**src/rtl/mm_quote_engine_pkg.sv**
```systemverilog
// Shared types for the market-maker quote engine: FSM state encoding and order-word field helpers.
// Order word layout is {price, is_buy, is_bot, qty}, so the flag bits sit just above the qty field.
package mm_quote_engine_pkg;

    typedef enum logic [2:0] {
        ST_IDLE     = 3'd0,
        ST_CHK_BID  = 3'd1,
        ST_SEND_BID = 3'd2,
        ST_CHK_ASK  = 3'd3,
        ST_SEND_ASK = 3'd4,
        ST_COOLDOWN = 3'd5
    } mm_state_t;

    function automatic logic order_is_bot(input logic [31:0] word, input int qty_w);
        return word[qty_w];
    endfunction

    function automatic logic order_is_buy(input logic [31:0] word, input int qty_w);
        return word[qty_w+1];
    endfunction

endpackage

```
**src/rtl/mm_side_counter.sv**
```systemverilog
// Saturating open-quote counter for one book side: +1 on accepted order, -1 on bot fill.
// Simultaneous increment and decrement cancel so the count never transiently overshoots.
module mm_side_counter #(
    parameter int CNT_W = 4,
    parameter int LIMIT = 4
) (
    input  logic             clk_engine,
    input  logic             rst_engine_n,
    input  logic             inc,
    input  logic             dec,
    output logic [CNT_W-1:0] count
);
    localparam logic [CNT_W-1:0] LIMIT_C = CNT_W'(LIMIT);

    always_ff @(posedge clk_engine or negedge rst_engine_n) begin
        if (!rst_engine_n) begin
            count <= '0;
        end else if (inc && !dec && count < LIMIT_C) begin
            count <= count + 1'b1;
        end else if (dec && !inc && count != '0) begin
            count <= count - 1'b1;
        end
    end

endmodule

```
**src/rtl/mm_quote_engine.sv**
```systemverilog
// Front-running market maker: quotes one tick inside the best non-bot bid/ask and hands bot
// orders to the bot FIFO over valid/ready, with spread guard, open-quote limit and cooldown.
//
// state       | meaning
// ------------+--------------------------------------------------------------
// ST_IDLE     | waiting for enable and no book freeze
// ST_CHK_BID  | evaluate bid root for an improving buy quote
// ST_SEND_BID | present buy order until accepted
// ST_CHK_ASK  | evaluate ask root (freshly sampled) for an improving sell quote
// ST_SEND_ASK | present sell order until accepted
// ST_COOLDOWN | let bot orders reach the heap roots before re-evaluating
module mm_quote_engine
    import mm_quote_engine_pkg::*;
#(
    parameter int PRICE_W    = 16,
    parameter int QTY_W      = 14,
    parameter int TICK       = 1,
    parameter int QUOTE_QTY  = 10,
    parameter int MIN_SPREAD = 2,
    parameter int MAX_OPEN   = 4,
    parameter int COOLDOWN   = 16,
    parameter int CNT_W      = 4
) (
    input  logic             clk_engine,
    input  logic             rst_engine_n,
    input  logic             toggle_bot_enable,
    input  logic             book_freeze,
    input  logic [31:0]      bid_root,
    input  logic             bid_present,
    input  logic [31:0]      ask_root,
    input  logic             ask_present,
    input  logic             fill_valid,
    input  logic [31:0]      fill_info,
    output logic [31:0]      order_out,
    output logic             order_valid,
    input  logic             order_ready,
    output logic             bot_enabled,
    output logic [CNT_W-1:0] open_bids,
    output logic [CNT_W-1:0] open_asks,
    output logic [2:0]       state_dbg
);
    localparam int CD_W = (COOLDOWN > 1) ? $clog2(COOLDOWN) : 1;
    localparam logic [CD_W-1:0]           CD_LOAD  = CD_W'(COOLDOWN - 1);
    localparam logic [CNT_W-1:0]          MAX_C    = CNT_W'(MAX_OPEN);
    localparam logic [PRICE_W:0]          TICK_C   = (PRICE_W+1)'(TICK);
    localparam logic signed [PRICE_W+1:0] SPREAD_C = (PRICE_W+2)'(MIN_SPREAD);
    localparam logic [QTY_W-1:0]          QTY_C    = QTY_W'(QUOTE_QTY);

    mm_state_t       state, state_nx;
    logic [CD_W-1:0] cd_cnt;
    logic            toggle_prev;
    logic            ld_bid, ld_ask, cd_load, bid_inc, ask_inc;

    logic [PRICE_W-1:0]        bid_price, ask_price, ask_cand;
    logic [PRICE_W:0]          bid_cand;
    logic signed [PRICE_W+1:0] bid_gap, ask_gap;
    logic                      bid_ok, ask_ok;
    logic                      fill_bot, bid_dec, ask_dec;
    logic                      unused_bits;

    assign bid_price = bid_root[31 -: PRICE_W];
    assign ask_price = ask_root[31 -: PRICE_W];
    assign bid_cand  = {1'b0, bid_price} + TICK_C;
    assign ask_cand  = ask_price - TICK_C[PRICE_W-1:0];
    // Gaps are signed so a crossed or inverted book fails the spread guard instead of wrapping.
    assign bid_gap   = $signed({2'b00, ask_price}) - $signed({1'b0, bid_cand});
    assign ask_gap   = $signed({2'b00, ask_cand}) - $signed({2'b00, bid_price});

    assign bid_ok = bid_present && !order_is_bot(bid_root, QTY_W) && (open_bids < MAX_C)
                    && !bid_cand[PRICE_W] && (!ask_present || bid_gap >= SPREAD_C);
    assign ask_ok = ask_present && !order_is_bot(ask_root, QTY_W) && (open_asks < MAX_C)
                    && ({1'b0, ask_price} > TICK_C) && (!bid_present || ask_gap >= SPREAD_C);

    assign fill_bot = fill_valid && order_is_bot(fill_info, QTY_W);
    assign bid_dec  = fill_bot && order_is_buy(fill_info, QTY_W);
    assign ask_dec  = fill_bot && !order_is_buy(fill_info, QTY_W);

    assign unused_bits = ^{bid_root[QTY_W+1], bid_root[QTY_W-1:0], ask_root[QTY_W+1],
                           ask_root[QTY_W-1:0], fill_info[31:QTY_W+2], fill_info[QTY_W-1:0]};

    always_ff @(posedge clk_engine or negedge rst_engine_n) begin
        if (!rst_engine_n) begin
            toggle_prev <= 1'b0;
            bot_enabled <= 1'b0;
        end else begin
            toggle_prev <= toggle_bot_enable;
            if (toggle_bot_enable && !toggle_prev) bot_enabled <= !bot_enabled;
        end
    end

    always_ff @(posedge clk_engine or negedge rst_engine_n) begin
        if (!rst_engine_n) begin
            state     <= ST_IDLE;
            order_out <= '0;
            cd_cnt    <= '0;
        end else begin
            state <= state_nx;
            if (ld_bid) order_out <= {bid_cand[PRICE_W-1:0], 1'b1, 1'b1, QTY_C};
            if (ld_ask) order_out <= {ask_cand, 1'b0, 1'b1, QTY_C};
            if (cd_load)                                  cd_cnt <= CD_LOAD;
            else if (state == ST_COOLDOWN && cd_cnt != '0) cd_cnt <= cd_cnt - 1'b1;
        end
    end

    always_comb begin
        state_nx = state;
        ld_bid   = 1'b0;
        ld_ask   = 1'b0;
        cd_load  = 1'b0;
        bid_inc  = 1'b0;
        ask_inc  = 1'b0;
        case (state)
            ST_IDLE: if (bot_enabled && !book_freeze) state_nx = ST_CHK_BID;
            ST_CHK_BID: begin
                if (book_freeze || !bot_enabled) state_nx = ST_IDLE;
                else if (bid_ok) begin
                    state_nx = ST_SEND_BID;
                    ld_bid   = 1'b1;
                end else state_nx = ST_CHK_ASK;
            end
            ST_SEND_BID: if (order_ready) begin
                bid_inc  = 1'b1;
                state_nx = bot_enabled ? ST_CHK_ASK : ST_IDLE;
            end
            ST_CHK_ASK: begin
                if (book_freeze || !bot_enabled) state_nx = ST_IDLE;
                else if (ask_ok) begin
                    state_nx = ST_SEND_ASK;
                    ld_ask   = 1'b1;
                end else begin
                    state_nx = ST_COOLDOWN;
                    cd_load  = 1'b1;
                end
            end
            ST_SEND_ASK: if (order_ready) begin
                ask_inc = 1'b1;
                if (bot_enabled) begin
                    state_nx = ST_COOLDOWN;
                    cd_load  = 1'b1;
                end else state_nx = ST_IDLE;
            end
            ST_COOLDOWN: if (cd_cnt == '0) state_nx = ST_IDLE;
            default: state_nx = ST_IDLE;
        endcase
    end

    assign order_valid = (state == ST_SEND_BID) || (state == ST_SEND_ASK);
    assign state_dbg   = state;

    mm_side_counter #(.CNT_W(CNT_W), .LIMIT(MAX_OPEN)) u_bid_cnt (
        .clk_engine  (clk_engine),
        .rst_engine_n(rst_engine_n),
        .inc         (bid_inc),
        .dec         (bid_dec),
        .count       (open_bids)
    );

    mm_side_counter #(.CNT_W(CNT_W), .LIMIT(MAX_OPEN)) u_ask_cnt (
        .clk_engine  (clk_engine),
        .rst_engine_n(rst_engine_n),
        .inc         (ask_inc),
        .dec         (ask_dec),
        .count       (open_asks)
    );

endmodule
```
**config.mk**
```make
export PLATFORM = ihp-sg13g2
export DESIGN_NAME = mm_quote_engine
export DESIGN_NICKNAME = d
export VERILOG_FILES = /design/src/rtl/mm_quote_engine_pkg.sv /design/src/rtl/mm_side_counter.sv /design/src/rtl/mm_quote_engine.sv
export SDC_FILE = /design/constraint.sdc
export NUM_CORES = 1
export LEC_CHECK = 0
export ABC_AREA = 0
export BUFFER_PORTS_ARGS = -buffer_cell sg13g2_buf_4
export CORE_ASPECT_RATIO = 0.8
export CORE_MARGIN = 35
export CORE_UTILIZATION = 35
export CTS_BUF_LIST = sg13g2_buf_4
export DETAILED_ROUTE_END_ITERATION = 10
export REMOVE_ABC_BUFFERS = 1
export SLEW_MARGIN = 25
export SYNTH_ARGS = -nofsm -noshare
export SYNTH_HDL_FRONTEND = slang
export SYNTH_HIERARCHICAL = 1
export SYNTH_SLANG_ARGS = --single-unit
```
**constraint.sdc**
```tcl
create_clock -name clk_engine -period 3.8 [get_ports clk_engine]
set_clock_uncertainty 0.05 [all_clocks]
set_input_delay 0 -clock clk_engine [delete_from_list [all_inputs] [get_ports clk_engine]]
set_output_delay 0 -clock clk_engine [all_outputs]
set_load 0.01 [all_outputs]
```
==> summary.md <==
| Metric | Value |
|---|---|
| Comb power frac | `0.367` |
| Hold path cells | `4` |
| Outcome | `finished clean` |
| Final Hold Viols | `0` |
| Hold EP | `order_out[16]` |
| Mapped Cells | `722` |
| Fin nets | `911` |
| Metal2 WL | `11.0 mm` |
| Worst slew margin | `0.787` |
| CTS tree | `built` |
| Largest family of logic cells by synthesized area | `simple AND/OR/NAND/NOR gates` |
| Final RePlAce weighted congestion | `0.529` |
| Reg2reg setup slack | `1.79 ns` |
| Peak supply drop | `4730 uV` |
| CORE AREA | `23600 sq um` |
| Crit Path Class | `input port to flip-flop` |
| Area share of xor/xnor cells in the synthesized design | `0.0770` |
| Mean Syn Cell Area | `11.8 sq um` |
| First-pass GRT wire length | `34.3 mm` |
| Setup crit start kind | `input port` |
| Worst min-delay path class | `input port to flip-flop` |
| Cells after DPL | `787` |
| Worst-case clock buffer depth | `2` |
| I/O pin count | `149` |
| Min-Delay Startpoint | `ask_root[16]` |
| Post-Syn Area | `8480 sq um` |
| Seq cells post-synth | `35` |
| N_taps | `0` |
| Vias | `5167` |
| Mux cell area share after synthesis | `0.0449` |
| Setup TNS | `0 ns` |
| H-Tree Depth | `3` |
| Largest net degree at the start of global routing | `9` |
| Yosys synthesis warning count | `5` |
| DR WL Metal4 | `488 um` |
| Compound-gate portion of the synthesized area | `0.204` |
| Area growth syn-to-layout | `13.6%` |
| Pint | `0.000951 W` |
| Routed length on Metal3 | `11.1 mm` |
| Fin cells | `810` |
| F_max | `0.344 GHz` |
| Clock latency on the worst-skew pair | `0.23 ns` |
| Post-synth top flop | `dfrbpq_1` |
| DP HPWL | `19.0 mm` |
| R2R cell count | `9` |
| DIE AREA | `51100 sq um` |
| Initial antenna violation count | `0` |
| Detailed Route Iter0 Violations | `275` |
| Vias/cell | `6.38` |
| First drt pass iteration count | `5` |
| Stages on the worst setup path | `17` |
| Num Clock Sinks | `35` |
| Commonest non-fill, non-tap cells in the layout | `buf_4 (85), o21ai_1 (74), nand2_1 (65), nor2_1 (58), inv_1 (54)` |
| Seq pwr share | `0.502` |
| Clock power frac | `0.131` |
| Leak | `909 nW` |
| Most common cell after layout, fill and taps aside | `buf_4` |
| Req. time, crit path | `3.86 ns` |
| Routed len/inst | `27.9 um` |
| Starting density of the core | `0.359` |
| Largest stage delay, worst path | `0.35 ns` |
| FF+latch area | `1710 sq um` |
| Power density over the cells | `143 nW/um^2` |
| Post-Route WL | `22.6 mm` |
| FF-to-FF End | `order_out[17]` |
| # diodes | `0` |
| Number of setup buffers added after CTS | `0` |
| Vias in the first global route | `5105` |
| RSZ-0062 raised after global routing | `false` |
| Netlist cell types | `35` |
| Die X | `244 um` |
| Row cnt | `36` |
| CP Buf/Inv Count | `6` |
| Crit-path cells | `dlygate4sd3_1 -> buf_4 -> buf_1 -> inv_1 -> a221oi_1 -> or4_1 -> nand4_1 -> a21o_1 -> a221oi_1 -> nor2_1 -> xor2_1 -> nor4_2 -> o21ai_1 -> buf_2 -> buf_1 -> mux2_1 -> mux2_1` |
| Num CTS Buffers | `9` |
| P_sw | `0.000428 W` |
| Pins over their fanout limit | `0` |
| Grt ovf | `0` |
| Slew @ Worst Pin | `0.535 ns` |
| Top delay family on crit path | `buffers and inverters` |
| Final period util | `0.765` |
| Multi-input logic area | `5780 sq um` |
| Chip height | `209 um` |
| Max-slew violation count | `0` |
| ANT nets after route | `0` |
| Final Setup Violations | `0` |
| Post-synthesis simple-gate area fraction | `0.355` |
| Critical path capture point type | `flip-flop` |
| Filler instances | `1574` |
| Clock root buffer | `buf_4` |
| Switch share | `0.310` |
| CP max FO | `8` |
| Clock-pin slew on the worst setup and hold paths | `0.04 ns` |
| Share of layout cells above drive strength 1 | `0.125` |
| # port buffers | `76` |
| Post-synthesis sequential area ratio | `0.202` |
| Max cap viols | `0` |
| Worst EP arrival | `2.97 ns` |
| Design Power | `0.00138 W` |
| Slowest CP cell | `dlygate4sd3_1` |
| Final Critical Period | `2.91 ns` |
| Number of remaining DRC errors | `0` |
| Start of the worst register-to-register path | `bot_enabled` |
| Total Routing Usage GR | `0.0571` |
[power by group through the flow]
stage,combinational (W),clock (W),sequential [W]
after global placement,0.000493,0,0.000699
final,0.000507,0.000180,0.000693
after floorplan,0.000236,0,0.000693
after global routing,0.000559,0.000201,0.000705
after detailed placement,0.000496,0,0.000698
after CTS,0.000508,0.000185,0.000694
[final cells by class]
class	instances	area share
Multi-Input combinational cell	563	0.600
Sequential cell	35	0.178
Timing Repair Buffer	137	0.169
Inverter	49	0.0277
Clock buffer	9	0.0136
Tie cell	12	0.00904
Clock inverter	5	0.00282
[synthesized netlist by cell type, drive strengths merged (7+ instances only)]
master,count,area [sq um]
nor4,22,283
o21ai,74,671
and2,13,118
nor2b,17,154
a22oi,29,315
nor2,58,421
buf,74,719
a21o,13,165
nand3,34,308
nand2b,25,238
a21oi,40,374
nor3,32,319
or4,7,102
xnor2,36,523
dfrbpq,35,1710
mux2,21,381
nand2,67,494
xor2,9,131
nand4,21,229
or2,15,136
a221oi,14,203
inv,49,267
[sequential cells by signal (all words and copies together), names as in the netlist]
name,cells
state_dbg,3
cd_cnt,4
u_bid_cnt/count,4
bot_enabled,1
order_out,18
u_ask_cnt/count,4
toggle_prev,1
[cells by family (layout without fill, tap and decap cells)]
family,count (synthesis),in the layout
AND/OR/NAND/NOR,327,327
AO/OA/AOI/OAI,170,170
buffers and inverters,123,200
XOR/XNOR,45,45
flip-flops,35,35
multiplexers,21,21
other,1,12
[how the worst max path moves through the flow]
stage,start,end,slack [ns]
after floorplan,bid_root[19],order_out[14],0.94
after global placement,bid_root[18],order_out[17],0.78
after detailed placement,bid_root[18],order_out[17],0.72
after CTS,ask_root[17],order_out[17],0.94
after global routing,ask_root[17],order_out[14],0.62
final,ask_root[17],order_out[17],0.89
[worst reg2reg max path: cells and delay by family (launching register included)]
kind,cells,stage delay [ns]
AO/OA/AOI/OAI,2,0.40
flip-flops,1,0.28
AND/OR/NAND/NOR,3,0.53
multiplexers,2,0.29
buffers and inverters,2,0.37
[stage by stage]
stage               utilization  setup slack, ns  hold WS [ns]  instance area [sq um]
finish                    0.407            0.892        0.0234                   9630
global route              0.407            0.625        0.0228                   9630
CTS                       0.407            0.941        0.0116                   9630
detailed placement        0.395            0.716        0.0507                   9330
global placement          0.395            0.780        0.0468                   9330
floorplan                     -            0.936       -0.0178                   7850
[routing by layer]
layer,vias up,part of all wire,global-route usage
Metal1,2691,-,-
Metal2,2357,0.49,0.128
Metal3,117,0.49,0.102
Metal4,2,0.022,0
Metal5,-,0.00022,0
[what timing repair did]
action	4_1_cts	5_1_grt
endpoints found under the hold margin	12	0
gates resized for setup	0	0
hold buffers	9	0
Note: power is estimated with default switching activity, not from simulation.
